[config.mk]
export PLATFORM = asap7
export DESIGN_NAME = noc_output_port
export DESIGN_NICKNAME = d
export VERILOG_FILES = /design/src/rtl/noc_pkg.sv /design/src/rtl/noc_onehot_mux.sv /design/src/rtl/noc_output_port.sv
export SDC_FILE = /design/constraint.sdc
export NUM_CORES = 1
export LEC_CHECK = 0
export BUFFER_PORTS_ARGS = -buffer_cell BUFx2_ASAP7_75t_R
export CAP_MARGIN = 5
export CORE_MARGIN = 1.2
export CORE_UTILIZATION = 42
export CORNER = TC
export CTS_CLUSTER_DIAMETER = 5
export DETAILED_ROUTE_END_ITERATION = 6
export PLACE_DENSITY = 0.94
export SYNTH_ARGS = -nofsm -noshare
export SYNTH_HDL_FRONTEND = slang
export SYNTH_HIERARCHICAL = 1
export SYNTH_MINIMUM_KEEP_SIZE = 0
export SYNTH_SLANG_ARGS = --single-unit
[constraint.sdc]
# times in ps, capacitances in fF
create_clock -name clk -period 410 [get_ports clk]
set_input_delay 82 -clock clk [delete_from_list [all_inputs] [get_ports clk]]
set_output_delay 82 -clock clk [all_outputs]
set_load 10 [all_outputs]
[src/rtl/noc_pkg.sv]
`default_nettype none
// ============================================================================
// Module      : noc_pkg
// Description : Shared NoC router definitions: port count, direction index
//               map (4=N, 3=S, 2=E, 1=W, 0=L), default flit width, flit type,
//               wormhole lock state encoding and one-hot/index helpers.
// Revision    : 1.0 - initial release
// ============================================================================
package noc_pkg;

    localparam int NUM_PORTS      = 5;
    localparam int N_IDX          = 4;
    localparam int S_IDX          = 3;
    localparam int E_IDX          = 2;
    localparam int W_IDX          = 1;
    localparam int L_IDX          = 0;
    localparam int DEFAULT_FLIT_W = 32;

    typedef logic [DEFAULT_FLIT_W-1:0] flit_t;

    // Wormhole lock state: IDLE follows the arbiter, LOCKED follows lock_src.
    typedef enum logic [0:0] {
        LOCK_IDLE   = 1'b0,
        LOCK_LOCKED = 1'b1
    } lock_state_t;

    function automatic logic [NUM_PORTS-1:0] idx_to_onehot(input logic [2:0] idx);
        logic [NUM_PORTS-1:0] v_oh;
        v_oh = '0;
        for (int k = 0; k < NUM_PORTS; k++) begin
            if (idx == 3'(k)) begin
                v_oh[k] = 1'b1;
            end
        end
        return v_oh;
    endfunction

    // Caller guarantees at most one bit is set.
    function automatic logic [2:0] onehot_to_idx(input logic [NUM_PORTS-1:0] oh);
        logic [2:0] v_idx;
        v_idx = '0;
        for (int k = 0; k < NUM_PORTS; k++) begin
            if (oh[k]) begin
                v_idx = 3'(k);
            end
        end
        return v_idx;
    endfunction

endpackage
`default_nettype wire

[src/rtl/noc_onehot_mux.sv]
`default_nettype none
// ============================================================================
// Module      : noc_onehot_mux
// Description : 5:1 one-hot AND-OR multiplexer for flit payload plus tail.
//               i_sel  - one-hot select (all-zero yields zero outputs)
//               i_flit - packed per-input flits, input k at [k*FLIT_W +: FLIT_W]
//               i_tail - per-input tail flags
//               o_flit / o_tail - selected flit and tail
// Revision    : 1.0 - initial release
// ============================================================================
module noc_onehot_mux
    import noc_pkg::*;
#(
    parameter int FLIT_W = DEFAULT_FLIT_W
) (
    input  logic [NUM_PORTS-1:0]        i_sel,
    input  logic [NUM_PORTS*FLIT_W-1:0] i_flit,
    input  logic [NUM_PORTS-1:0]        i_tail,
    output logic [FLIT_W-1:0]           o_flit,
    output logic                        o_tail
);

    always_comb begin
        o_flit = '0;
        o_tail = 1'b0;
        for (int k = 0; k < NUM_PORTS; k++) begin
            o_flit = o_flit | (i_flit[k*FLIT_W +: FLIT_W] & {FLIT_W{i_sel[k]}});
            o_tail = o_tail | (i_tail[k] & i_sel[k]);
        end
    end

endmodule
`default_nettype wire

[src/rtl/noc_output_port.sv]
`default_nettype none
// ============================================================================
// Module      : noc_output_port
// Description : NoC router output channel. Takes the arbiter's one-hot turn
//               vector, pops the granted input buffer and registers the flit
//               onto the downstream valid/ready link. Sticky err_o flags a
//               non-one-hot turn (with traffic present) or a turn back to the
//               own port. Optional wormhole lock: NOC_WORMHOLE_EN.
// Ports       : clk, rst (sync, active-low)
//               turn_i, in_valid_i, in_flit_i, in_tail_i, in_pop_o (upstream)
//               out_valid_o, out_flit_o, out_tail_o, out_ready_i (downstream)
//               err_o (sticky protocol error)
// Revision    : 1.0 - initial release
// ============================================================================
module noc_output_port
    import noc_pkg::*;
#(
    parameter int FLIT_W  = DEFAULT_FLIT_W,
    parameter int PORT_ID = N_IDX
) (
    input  logic                        clk,
    input  logic                        rst,
    input  logic [NUM_PORTS-1:0]        turn_i,
    input  logic [NUM_PORTS-1:0]        in_valid_i,
    input  logic [NUM_PORTS*FLIT_W-1:0] in_flit_i,
    input  logic [NUM_PORTS-1:0]        in_tail_i,
    output logic [NUM_PORTS-1:0]        in_pop_o,
    output logic                        out_valid_o,
    output logic [FLIT_W-1:0]           out_flit_o,
    output logic                        out_tail_o,
    input  logic                        out_ready_i,
    output logic                        err_o
);

    localparam logic [NUM_PORTS-1:0] c_OWN_MASK = {{(NUM_PORTS-1){1'b0}}, 1'b1} << PORT_ID;

    logic                 w_accept;
    logic                 w_turn_bad;
    logic                 w_own_bad;
    logic                 w_chk_en;
    logic                 w_err_cond;
    logic                 w_load;
    logic [NUM_PORTS-1:0] w_cand;
    logic [FLIT_W-1:0]    w_mux_flit;
    logic                 w_mux_tail;

    logic                 r_valid;
    logic [FLIT_W-1:0]    r_flit;
    logic                 r_tail;
    logic                 r_err;

    // Register can take a new flit when empty or when its flit leaves this cycle.
    assign w_accept   = !r_valid || out_ready_i;
    assign w_turn_bad = !$onehot(turn_i) && (|in_valid_i);
    assign w_own_bad  = turn_i[PORT_ID];

`ifdef NOC_WORMHOLE_EN
    lock_state_t r_state;
    logic [2:0]  r_lock_src;

    // While locked the arbiter is ignored, so its turn vector is not checked.
    assign w_chk_en = (r_state == LOCK_IDLE);
    assign w_cand   = w_chk_en ? (turn_i & in_valid_i & ~c_OWN_MASK)
                               : (idx_to_onehot(r_lock_src) & in_valid_i);

    always_ff @(posedge clk) begin
        if (!rst) begin
            r_state    <= LOCK_IDLE;
            r_lock_src <= '0;
        end else if (w_load) begin
            case (r_state)
                LOCK_IDLE: begin
                    // Single-flit packets (head is tail) never lock.
                    if (!w_mux_tail) begin
                        r_state    <= LOCK_LOCKED;
                        r_lock_src <= onehot_to_idx(w_cand);
                    end
                end
                LOCK_LOCKED: begin
                    if (w_mux_tail) begin
                        r_state <= LOCK_IDLE;
                    end
                end
                default: r_state <= LOCK_IDLE;
            endcase
        end
    end
`else
    assign w_chk_en = 1'b1;
    assign w_cand   = turn_i & in_valid_i & ~c_OWN_MASK;
`endif

    assign w_err_cond = w_chk_en && (w_turn_bad || w_own_bad);

    // An erroneous turn suppresses the pop even if the masked vector happens
    // to hold a single bit.
    assign w_load   = w_accept && $onehot(w_cand) && !w_err_cond;
    assign in_pop_o = (rst && w_load) ? w_cand : '0;

    noc_onehot_mux #(
        .FLIT_W (FLIT_W)
    ) u_mux (
        .i_sel  (w_cand),
        .i_flit (in_flit_i),
        .i_tail (in_tail_i),
        .o_flit (w_mux_flit),
        .o_tail (w_mux_tail)
    );

    always_ff @(posedge clk) begin
        if (!rst) begin
            r_valid <= 1'b0;
            r_flit  <= '0;
            r_tail  <= 1'b0;
        end else if (w_load) begin
            r_valid <= 1'b1;
            r_flit  <= w_mux_flit;
            r_tail  <= w_mux_tail;
        end else if (out_ready_i) begin
            r_valid <= 1'b0;
        end
    end

    always_ff @(posedge clk) begin
        if (!rst) begin
            r_err <= 1'b0;
        end else if (w_err_cond) begin
            r_err <= 1'b1;
        end
    end

    assign out_valid_o = r_valid;
    assign out_flit_o  = r_flit;
    assign out_tail_o  = r_tail;
    assign err_o       = r_err;

endmodule
`default_nettype wire

# --- Word-level counts from Yosys, hierarchy flattened ---
# Cells that the tools add are included.
totals:
  output_inout_bits: 40
  regBits: 35
  in_bits: 178
op_classes:
  addsub: 7
  mux: 3
  eq_ne: 2
  n_reduce_logical: 11
  n_bitwise: 15
ops:
  columns: ["cell", "count"]
  rows:
  - ["bitwise AND 32 bit", 4]
  - ["OR 32 bit", 3]
  - ["adder 1 x 1 -> 2 bit", 4]
  - ["adder 2 x 2 -> 3 bit", 2]
  - ["equality test 3 x 1 -> 1 bit, second input constant", 2]
  - ["OR reduction 5 bit", 1]
  - ["bitwise AND 1 bit", 4]
  - ["bitwise AND 4 bit", 1]
  - ["logical AND 1 bit", 4]
  - ["2-to-1 mux 4 bit", 1]
  - ["adder 3 x 1 -> 3 bit", 1]
  - ["logical NOT 1 bit", 3]
  - ["OR 1 bit", 3]
  - ["logical OR 1 bit", 2]
  - ["2-to-1 mux 1 bit", 2]
  - ["nonzero test 2 bit", 1]

# --- Logic depth before layout (Yosys ltp) ---
# Gate-level depths: netlist of run 1.
logic_depth:
  depth_word: 11
  mapped_depth: 7
  depth_no_buf: 5

# --- Cells and area by module ---
# Netlist of run 1, hierarchy kept.
by_module_without_submodules:
  columns: ["mod", "instances", "seq_area_each_um2", "cells_each", "area_per_inst_um2"]
  rows:
  - ["noc_output_port", 1, 10.206, 182, 23.138]
  - ["noc_onehot_mux", 1, 0.000, 81, 12.422]

# --- Worst setup path before layout of run 1 ---
# OpenSTA, ideal clock, no wires.
synth_path:
  path_kind: "input -> output"
  startpoint: "input port turn_i[2]"
  endpoint: "output port in_pop_o[0]"
  path_buffers: 0
  cell_stages: 5
  t_arrival_ps: 305.5
  setup_slack_ps: 22.5
  path_cell_list: "AND2x2 OA22x2 AOI211x1 AND2x2 AND3x1"
synth_between:
  elab_chain_cells: 11
  elab_cells_between_ends: 16
  cone_classes: "add/sub (5); eq/ne (2); mux (1); bitwise (1); reduce/logical (7)"
synth_lines:
  columns: ["element", "line_no", "rtl"]
  rows:
  - ["start, declared", "noc_output_port.sv:23", "input logic [NUM_PORTS-1:0] turn_i,"]
  - ["adder 1 x 1 -> 2 bit (implied by the code)", "noc_output_port.sv:54", "assign w_turn_bad = !$onehot(turn_i) && (|in_valid_i);"]
  - ["adder 2 x 2 -> 3 bit (implied by the code)", "noc_output_port.sv:54", null]
  - ["adder 3 x 1 -> 3 bit (implied by the code)", "noc_output_port.sv:54", null]
  - ["equality test 3 x 1 -> 1 bit", "noc_output_port.sv:54", null]
  - ["logical NOT 1 bit", "noc_output_port.sv:54", null]
  - ["logical AND 1 bit", "noc_output_port.sv:54", null]
  - ["logical OR 1 bit", "noc_output_port.sv:93", "assign w_err_cond = w_chk_en && (w_turn_bad || w_own_bad);"]
  - ["logical NOT 1 bit", "noc_output_port.sv:97", "assign w_load = w_accept && $onehot(w_cand) && !w_err_cond;"]
  - ["logical AND 1 bit (*)", "noc_output_port.sv:97", null]
  - ["logical AND 1 bit (*)", "noc_output_port.sv:98", "assign in_pop_o = (rst && w_load) ? w_cand : '0;"]
  - ["2-to-1 mux 4 bit (*)", "noc_output_port.sv:98", null]
  - ["end, declared", "noc_output_port.sv:27", "output logic [NUM_PORTS-1:0] in_pop_o,"]
# Mark *: on every way between the ends. The rest lies on a longest branch, timed or not.

# --- Worst setup path in the final report of run 1 ---
layout_path:
  startpoint: "input port turn_i[0]"
  endpoint: "output port in_pop_o[0]"
layout_between:
  elab_cells_between_ends: 16
  cone_classes: "add/sub (5); eq/ne (2); mux (1); bitwise (1); reduce/logical (7)"
layout_rtl:
  columns: ["element", "line_no", "rtl"]
  rows:
  - ["bitwise AND 4 bit (*)", "noc_output_port.sv:90", "assign w_cand = turn_i & in_valid_i & ~c_OWN_MASK;"]
  - ["via w_cand[0]", "noc_output_port.sv:43", "logic [NUM_PORTS-1:0] w_cand;"]
  - ["adder 1 x 1 -> 2 bit (implied by the code)", "noc_output_port.sv:97", null]
  - ["adder 2 x 2 -> 3 bit (implied by the code)", "noc_output_port.sv:97", null]
  - ["equality test 3 x 1 -> 1 bit", "noc_output_port.sv:97", null]
  - ["logical AND 1 bit (2 in series)", "noc_output_port.sv:97", null]
  - ["logical AND 1 bit", "noc_output_port.sv:98", null]
  - ["2-to-1 mux 4 bit (*)", "noc_output_port.sv:98", null]
# Mark *: on every way through the listed nets, which the timed path passes. The rest lies on a longest branch.

==> results of run 1 <==
through the flow:
stage	hold slack [ps]	worst slack, ps	std cells	instance area (um2)	total power [W]
final	53.4	44.2	537	52.2	0.000296
after global routing	54.3	36.3	537	52.2	0.000305
after CTS	53.2	45.0	537	52.2	0.000297
after detailed placement	53.8	29.6	529	51.5	0.000244
after global placement	53.9	37.0	529	51.5	0.000242
after floorplan	51.5	22.5	269	35.8	0.000206
cells in the mapped netlist, drive strengths merged:
cell type	n
INV	38
DFFHQN	35
AO21	34
AO221	33
AO222	33
OA211	32
BUF	30
AND2	6
AND3	4
NOR2	4
OA21	3
AOI211	2
XNOR2	2
AND4	1
AO32	1
AOI21	1
NAND2	1
NOR3	1
OA22	1
TIELO	1
final timing paths:
path                                       to  slack (ps)  cells after the start
worst min-delay path                    err_o          53                      1
worst max-delay path              in_pop_o[0]          44                      7
worst max register to register  out_flit_o[8]         103                      6
worst min register to register          err_o          53                      1
cell families (layout without fill, tap and decap cells):
family,Yosys count,after routing,synth area share
AO/OA/AOI/OAI,140,140,0.528
XOR/XNOR,2,2,0.00943
buffers and inverters,68,270,0.123
flip-flops,35,35,0.287
other,1,7,0.00123
AND/OR/NAND/NOR,17,17,0.0521
layout make-up:
type                            count  area share
Multi-Input combinational cell    159       0.402
Tie cell                            7     0.00587
Clock buffer                        8      0.0129
Inverter                           38      0.0319
Sequential cell                    35       0.196
Tap cell                           66      0.0369
Timing Repair Buffer              224       0.315
worst reg2reg max path, stage delays in order (launching register included):
cell and delay (ps):
DFFHQNx1 62, NOR2x1 19, AO21x1 26, AOI211x1 18, BUFx3 54, NAND2x2 69, OA211x2 56
metal layers:
| metal | up-vias | GRT usage | routed length (um) |
|---|---|---|---|
| M5 | 0 | 0.0601 | 116 |
| M6 | 0 | 0 | 0 |
| M2 | 1995 | 0.221 | 412 |
| M1 | 1473 | - | - |
| M4 | 117 | 0.0491 | 195 |
| M3 | 367 | 0.202 | 536 |
| M7 | - | 0 | 0 |
power by group:
part           internal [W]  total [W]  switching, W
clock             0.0000236  0.0000560     0.0000323
combinational     0.0000639   0.000128     0.0000643
sequential         0.000110   0.000112    0.00000178
state kept, by name (all words and copies together), names as in the netlist:
signal and cells:
out_flit_o 32, err_o 1, out_tail_o 1, out_valid_o 1
==> key figures, run 1 <==
Clock network
  – Cts repair resizes: 0
  – Clock Tree Buf Depth: 2
  – # hold bufs at CTS: 0
  – CTS Buf Count: 5
  – CTS tree: done
  – Post-CTS Setup Repair Bufs: 0
  – Clk slew on worst S/H paths: 33 ps
  – # H-tree levels: 2
  – Root buffer cell: BUFx2
  – # clock sinks: 35
  – Later-pin clock latency in the skew report: 50 ps

Placement
  – DPL Wire Length: 1.04 mm
  – Port Buffers: 216
  – Routability cong.: 0.547

Setup path
  – Startpoint Class: input pin
  – Worst path most repeated cell: BUFx2
  – Crit path from: turn_i[0]
  – Worst Path Class, Setup: in -> out
  – WP buf/inv: 2
  – CP delay by family, top: simple AND/OR/NAND/NOR gates
  – Max incr delay on CP: 38 ps
  – Reg2Reg Launch Point: out_valid_o
  – Critical Path RT: 328 ps
  – Worst-path cell chain: BUFx2 -> AND2x4 -> OA22x2 -> AOI211x1 -> AND2x2 -> AND3x1 -> BUFx2
  – Setup crit end kind: output port
  – Data arrival time of the worst path: 284 ps
  – Slowest stage cell on the critical path: BUFx2
  – Max FO, Critical Path: 17

STA
  – Final Cycle Share: 0.892
  – Max Fclk: 2730 MHz
  – Max-slew violation count: 0
  – Worst slew margin: 0.635
  – Worst Tran Pin Value: 117 ps
  – Final Critical Period: 366 ps
  – Clock Skew: 3.77 ps
  – RSZ-0062 raised after global routing: false
  – Finish-stage setup viols: 0
  – Final Hold Viols: 0
  – Setup TNS: 0 ps

Worst hold path
  – HP Class: reg -> reg
  – Start point of the worst hold path: err_o

Layout
  – P&R area growth vs syn: 46.7%
  – Fraction of layout cells with a size suffix above 1: 0.722
  – N_diodes: 0
  – Nets: 648
  – Area occupied by registers: 10.2 um2
  – Footprint of the multi-input gates: 21.0 um2
  – Filler cells: 442
  – Layout Utilization: 0.642
  – Most frequent cells in the layout: BUFx2 (222), INVx1 (38), DFFHQNx1 (35)
  – Most common cell after layout, fill and taps aside: BUFx2

Route
  – DRC: 0
  – DR vias: 3952
  – Routed Antenna Nets: 0
  – WL final: 1.26 mm
  – First-pass DRT Iterations: 4
  – DR vias/cell: 7.36
  – Drt initial violations: 139
  – Drt wl/cell: 2.35 um

Global routing
  – Largest net degree at the start of global routing: 37
  – Total track usage: 0.108
  – Total gr overflow: 0
  – First-pass GRT wire length: 1.90 mm
  – Vias in the first global route: 3890

Floorplan
  – Starting Density: 0.437
  – FP Rows: 33
  – Width of the die: 11.6 um
  – Core footprint: 81.3 um2
  – # IOs: 218
  – Die Span Y: 11.6 um
  – Die area: 135 um2

Logic synthesis
  – Post-Syn Instances: 263
  – Synth unique cells: 27
  – Post-synthesis sequential element count: 35
  – Yosys top cell by area: DFFHQNx1
  – Synth top area share: 0.287
  – Syn Std Cell Area: 35.6 um2
  – Synth warn: 33
  – Sequential-to-total area share from yosys stat: 0.287
  – Syn_area_per_cell: 0.135 um2
  – Synth area leaders: DFFHQNx1 (29%), AO222x2 (16%), AO221x2 (14%)

Pwr
  – Lkg Pwr: 44.9 nW
  – Worst vdd ir: 0.00168 V
  – Power per Cell Area: 5670 nW/um2

Status
  – Outcome: finished clean

Flow run
  – Maxcap violations: 0
Power figures use the tool's default switching activity.
==> run 2: changes to the inputs <==
ABC_AREA = 1   (was not set)
CORE_UTILIZATION = 51   (was 42)
PLACE_DENSITY = 0.95   (was 0.94)
==> run 2 against run 1 <==
Against the previous run:
- design area is 61% higher
- setup slack better by 0.47 ps
- sequential power hardly changed
- hold slack worse by 3.0 ps
- die area is 46% higher
- non-clock buffer count is 4 higher
- clock skew is 0.30 ps lower
- clock power is 20% higher
- synthesized cell count is 86% higher
- sequential share of layout area is 7.4 points lower
- final cell count is 44% higher
- critical path type unchanged
==> key figures, run 2 <==
Flow run
  – Maxcap violations: 0 (unchanged)

Route
  – First-pass DRT Iterations: 2 (-2)
  – Drt initial violations: 47 (-66%)
  – Drt wl/cell: 2.08 um (-11%)
  – DR vias: 4918 (+24%)
  – WL M2: 548 um (+33%)
  – M4 WL: 192 um (-1.5%)
  – M3 WL post-DR: 757 um (+41%)
  – WL final: 1.61 mm (+28%)
  – DR vias/cell: 6.35 (-14%)
  – DRC: 0 (unchanged)
  – Routed Antenna Nets: 0 (unchanged)

Pwr
  – Seq pwr share: 0.285 (-0.092)
  – Lkg Pwr: 71.3 nW (+59%)
  – Combinational share of power: 0.539 (+0.105)
  – Clock power frac: 0.176 (-0.013)
  – Worst vdd ir: 0.00186 V (+10%)
  – Internal power: 0.000209 W (+6.1%)
  – Power per Cell Area: 4540 nW/um2 (-20%)
  – Switching power: 0.000172 W (+75%)
  – Sw Ratio: 0.452 (+0.119)
  – Pwr Total: 0.000382 W (+29%)

STA
  – Setup TNS: 0 ps (unchanged)
  – Final Cycle Share: 0.891 (-0.00114)
  – Final Hold Viols: 0 (unchanged)
  – Finish-stage setup viols: 0 (unchanged)
  – Clock Skew: 3.47 ps (-0.296 ps)
  – Max Fclk: 2740 MHz (+0.13%)
  – RSZ-0062 raised after global routing: false
  – Worst Tran Pin Value: 223 ps (+106 ps)
  – Worst slew margin: 0.304 (-0.331)
  – Final Critical Period: 365 ps (-0.468 ps)
  – Final worst slack: 44.7 ps (+0.468 ps)
  – Max-slew violation count: 0 (unchanged)

Global routing
  – Vias in the first global route: 5109 (+31%)
  – Largest net degree at the start of global routing: 35 (-5.4%)
  – Total gr overflow: 0 (unchanged)
  – First-pass GRT wire length: 2.55 mm (+34%)
  – Total track usage: 0.102 (-0.00629)

Logic synthesis
  – Primary FF master, synth: DFFHQNx1
  – Yosys top cell by area: NAND2x2
  – Most frequent cell after synthesis: NAND2x2
  – Most frequent cells after synthesis: NAND2x2 (126), INVx1 (44), AOI21x1 (38), OAI21x1 (38), DFFHQNx1 (35)
  – Fraction of synthesis flops using an asynchronous set or reset pin: 0 (unchanged)
  – Synth top area share: 0.267 (-0.0201)
  – Synth warn: 33 (unchanged)
  – Sequential-to-total area share from yosys stat: 0.148 (-0.139)
  – Synth unique cells: 23 (-15%)
  – Post-synthesis sequential element count: 35 (unchanged)
  – Syn Std Cell Area: 68.8 um2 (+94%)
  – Syn_area_per_cell: 0.140 um2 (+3.9%)
  – Synth area leaders: NAND2x2 (27%), DFFHQNx1 (15%), NAND3x2 (8.9%)
  – Post-Syn Instances: 490 (+86%)

Clock network
  – # hold bufs at CTS: 0 (unchanged)
  – Post-CTS Setup Repair Bufs: 0 (unchanged)
  – # clock sinks: 35 (unchanged)
  – Clk slew on worst S/H paths: 23 ps (-10 ps)
  – Cts repair resizes: 0 (unchanged)
  – Later-pin clock latency in the skew report: 56 ps (+6 ps)
  – Root buffer cell: BUFx4
  – Clock Tree Buf Depth: 2 (unchanged)
  – CTS Buf Count: 5 (unchanged)
  – # H-tree levels: 2 (unchanged)
  – CTS tree: done

Floorplan
  – Core footprint: 131 um2 (+61%)
  – Width of the die: 14.0 um (+21%)
  – Starting Density: 0.525 (+0.0878)
  – Die area: 196 um2 (+46%)
  – FP Rows: 42 (+27%)
  – # IOs: 218 (unchanged)
  – Die Span Y: 14.0 um (+21%)

Placement
  – Place WS: 45.4 ps (+15.7 ps)
  – Port Buffers: 216 (unchanged)
  – DPL Wire Length: 1.38 mm (+32%)
  – Routability cong.: 0.578 (+5.5%)
  – Area after DPL: 83.4 um2 (+62%)

Layout
  – Fraction of layout cells with a size suffix above 1: 0.664 (-0.0581)
  – Most frequent cells in the layout: BUFx2 (217), NAND2x2 (126), INVx1 (40)
  – Max reg flops: 32 (unchanged)
  – Filler cells: 612 (+38%)
  – P&R area growth vs syn: 22.3%
  – Footprint of the multi-input gates: 51.1 um2 (+140%)
  – Post-route cell area: 84.2 um2 (+61%)
  – Most common cell after layout, fill and taps aside: BUFx2
  – Area occupied by registers: 10.2 um2 (unchanged)
  – Nets: 867 (+34%)
  – N_diodes: 0 (unchanged)

Setup path
  – Startpoint Class: input pin
  – Data arrival time of the worst path: 283 ps (about the same)
  – Max FO, Critical Path: 5 (-12)
  – Critical Path RT: 328 ps (about the same)
  – Setup crit end kind: output port
  – Worst Path Class, Setup: in -> out

Worst hold path
  – HP Class: in -> reg

Status
  – Outcome: finished clean
-- run 2: worst paths after layout --
path / start / endpoint / slack [ps] / cells past startpoint
setup / recovery: turn_i[0] / in_pop_o[2] / 45 / 9
hold / removal: rst / err_o / 50 / 2
setup reg to reg: out_valid_o / out_flit_o[28] / 135 / 7
hold reg to reg: out_flit_o[7] / out_flit_o[7] / 63 / 3
-- run 2: power groups by stage --
stage	clock (W)	combinational (W)	sequential, W
after floorplan	0	0.000165	0.000113
after global placement	0	0.000204	0.000113
after detailed placement	0	0.000207	0.000113
after CTS	0.0000683	0.000207	0.000109
after global routing	0.0000712	0.000214	0.000109
final	0.0000672	0.000206	0.000109
-- run 2: final cells by class --
cell class                 instances  area share
clock buffer                       7     0.00832
timing repair buffer             228       0.205
tap                               84      0.0291
inverter                          48      0.0263
clock inverter                     1     0.00121
multi-input combinational        369       0.608
tie                                2     0.00104
sequential                        35       0.121
-- run 2: cell families after synthesis --
family / Yosys count / synth area share
buffers and inverters: 85 / 0.108
other: 1 / 0.000636
flip-flops: 35 / 0.148
AO/OA/AOI/OAI: 110 / 0.200
AND/OR/NAND/NOR: 257 / 0.538
XOR/XNOR: 2 / 0.00508
-- run 2: routing by layer --
metal,global-route usage,share of wire,vias to the layer above
M6,0,0,0
M2,0.207,0.34,2523
M4,0.0458,0.12,109
M5,0.0383,0.068,0
M1,-,-,1938
M7,0,0,-
M3,0.205,0.47,348
-- run 2: through the flow --
step / hold WS [ps] / util / std cells
after floorplan: 73.0 / - / 491
after global placement: 62.9 / 0.636 / 766
after detailed placement: 63.7 / 0.636 / 766
after CTS: 49.7 / 0.642 / 774
after global routing: 48.1 / 0.642 / 774
final: 50.5 / 0.642 / 774
-- run 2: worst max-delay path, cell delays in order --
cell	delay [ps]
BUFx2	25
NAND2x2	19
NAND2x1	20
AOI21x1	17
INVx1	17
NOR2x2	18
NAND3x2	29
NOR2x1	15
BUFx2	38
==> run 3: changes to the inputs <==
CORE_UTILIZATION = 45   (was 51)
PLACE_DENSITY = 0.87   (was 0.95)
==> run 3 against run 2 <==
Against the previous run:
- non-clock buffer count increased by 2
- design area increased by 0.42%
- clock skew up 0.62 ps
- fmax barely moved
- global-route usage down 1.3 points
- sequential power is essentially flat
- hold slack worse by 0.68 ps
- combinational power about the same
- total power about the same
- sequential share of layout area decreased by 0.050 points
- via count shrank 1.4%
- highest routed layer unchanged
==> key figures, run 3 (synthesized netlist as in run 2, its figures left out) <==
Layout
  – N_diodes: 0 (unchanged)
  – Max reg flops: 32 (unchanged)
  – P&R area growth vs syn: 22.8%
  – Fraction of layout cells with a size suffix above 1: 0.665 (+0.000972)
  – Most frequent cells in the layout: BUFx2 (217), NAND2x2 (126), INVx1 (40)
  – Most common cell after layout, fill and taps aside: BUFx2
  – Nets: 869 (+0.23%)

STA
  – RSZ-0062 raised after global routing: false
  – Final hold slack: 49.8 ps (-0.679 ps)
  – Finish-stage setup viols: 0 (unchanged)
  – Max Fclk: 2740 MHz (about the same)
  – Worst slew margin: 0.300 (-0.00368)
  – Setup TNS: 0 ps (unchanged)
  – Max-slew violation count: 0 (unchanged)
  – Clock Skew: 4.09 ps (+0.621 ps)
  – Final Hold Viols: 0 (unchanged)
  – Final Critical Period: 365 ps (-0.0735 ps)
  – Worst Tran Pin Value: 224 ps (+1.18 ps)
  – Final Cycle Share: 0.891 (about the same)

Placement
  – DPL Wire Length: 1.31 mm (-5.2%)
  – Port Buffers: 216 (unchanged)
  – Routability cong.: 0.532 (-7.9%)

Floorplan
  – Die Span Y: 14.8 um (+5.4%)
  – Die area: 218 um2 (+11%)
  – FP Rows: 45 (+7.1%)
  – Width of the die: 14.8 um (+5.4%)
  – Starting Density: 0.460 (-0.0651)
  – Core footprint: 150 um2 (+14%)
  – # IOs: 218 (unchanged)

Pwr
  – Internal power: 0.000210 W (+0.20%)
  – Sw Ratio: 0.451 (-0.000552)
  – Seq pwr share: 0.285 (about the same)
  – Lkg Pwr: 71.6 nW (+0.39%)
  – Combinational share of power: 0.538 (about the same)
  – Switching power: 0.000172 W (about the same)
  – Clock power frac: 0.177 (about the same)
  – Power per Cell Area: 4520 nW/um2 (-0.32%)
  – Worst vdd ir: 0.00162 V (-13%)

Global routing
  – Vias in the first global route: 4973 (-2.7%)
  – Total gr overflow: 0 (unchanged)
  – Total track usage: 0.0891 (-0.0127)
  – Largest net degree at the start of global routing: 35 (unchanged)
  – First-pass GRT wire length: 2.47 mm (-3.3%)

Setup path
  – Reg2Reg Launch Point: out_valid_o
  – Critical Path RT: 328 ps (about the same)
  – WP buf/inv: 3 (unchanged)
  – Data arrival time of the worst path: 283 ps (about the same)
  – Critical Path Stages: 9 (unchanged)
  – Setup crit end kind: output port
  – Startpoint Class: input pin
  – Worst path most repeated cell: BUFx2
  – Worst-path cell chain: BUFx2 -> NAND2x2 -> NAND2x1 -> AOI21x1 -> INVx1 -> NOR2x2 -> NAND3x2 -> NOR2x1 -> BUFx2
  – CP delay by family, top: simple AND/OR/NAND/NOR gates
  – Crit path from: turn_i[0]
  – Reg2reg path depth: 7 (unchanged)
  – Max FO, Critical Path: 5 (unchanged)
  – Max incr delay on CP: 38 ps (about the same)
  – Worst Path Class, Setup: in -> out
  – Slowest stage cell on the critical path: BUFx2

Clock network
  – Cts repair resizes: 0 (unchanged)
  – Post-CTS Setup Repair Bufs: 0 (unchanged)
  – # hold bufs at CTS: 0 (unchanged)
  – # H-tree levels: 2 (unchanged)
  – Later-pin clock latency in the skew report: 56 ps (about the same)
  – Root buffer cell: BUFx4
  – Clk slew on worst S/H paths: 25 ps (+2 ps)
  – Clock Tree Buf Depth: 2 (unchanged)
  – # clock sinks: 35 (unchanged)
  – CTS Buf Count: 5 (unchanged)
  – CTS tree: done

Worst hold path
  – WHS Path Cells: 2 (unchanged)
  – Start point of the worst hold path: rst
  – HP Class: in -> reg

Flow run
  – Maxcap violations: 0 (unchanged)

Status
  – Outcome: finished clean

Route
  – WL M2: 534 um (-2.6%)
  – WL final: 1.56 mm (-3.2%)
  – Drt initial violations: 82 (+74%)
  – First-pass DRT Iterations: 3 (+1)
  – DRC: 0 (unchanged)
  – M3 WL post-DR: 701 um (-7.4%)
  – Drt wl/cell: 1.99 um (-4.2%)
  – DR vias: 4850 (-1.4%)
  – M4 WL: 216 um (+13%)
  – Routed Antenna Nets: 0 (unchanged)
  – DR vias/cell: 6.20 (-2.4%)
[run 3: changes by cell type in the layout (fill, tap and decap cells not counted), sizes merged]
cell,delta
BUF,+2
[run 3: worst reg2reg max path, stage delays in order, from the launching register on]
cell	delay, ps
DFFHQNx1	61
NOR2x1	21
AOI21x1	22
INVx1	17
NOR2x2	18
BUFx6f	61
NAND3x1	36
AOI21x1	16
[run 3: worst paths after layout]
check | slack (ps) | endpoint
min reg2reg | 63 | out_flit_o[3]
min | 50 | err_o
max | 45 | in_pop_o[3]
max reg2reg | 139 | out_flit_o[1]
[run 3: metrics by stage]
step	area, um2	cells	setup WS (ps)	total power, W	util
after floorplan	68.9	491	68.0	0.000278	-
after global placement	83.7	774	51.0	0.000318	0.560
after detailed placement	83.7	774	47.2	0.000320	0.560
after CTS	84.5	782	46.5	0.000385	0.565
after global routing	84.5	782	39.4	0.000396	0.565
final	84.5	782	44.7	0.000382	0.565
[run 3: power by group through the flow]
| stage | logic [W] | clock network, W | registers (W) |
|---|---|---|---|
| floorplan | 0.000165 | 0 | 0.000113 |
| global placement | 0.000205 | 0 | 0.000113 |
| detailed placement | 0.000207 | 0 | 0.000113 |
| CTS | 0.000207 | 0.0000694 | 0.000109 |
| global route | 0.000214 | 0.0000727 | 0.000109 |
| finish | 0.000206 | 0.0000677 | 0.000109 |
[run 3: routing by layer]
layer  GRT usage  part of all wire  vias up
M7             0                 0        -
M6             0                 0        0
M5        0.0330             0.067        0
M4        0.0432              0.14      110
M3         0.172              0.45      318
M2         0.187              0.34     2483
M1             -                 -     1939
[run 3: area by class of cell]
cell class	instances	area, um2
Fill cell	748	65.1
Multi-Input combinational cell	369	51.1
Timing Repair Buffer	230	17.4
Sequential cell	35	10.2
Tap cell	90	2.62
Inverter	48	2.22
Clock buffer	7	0.700
Clock inverter	1	0.102
Tie cell	2	0.0875
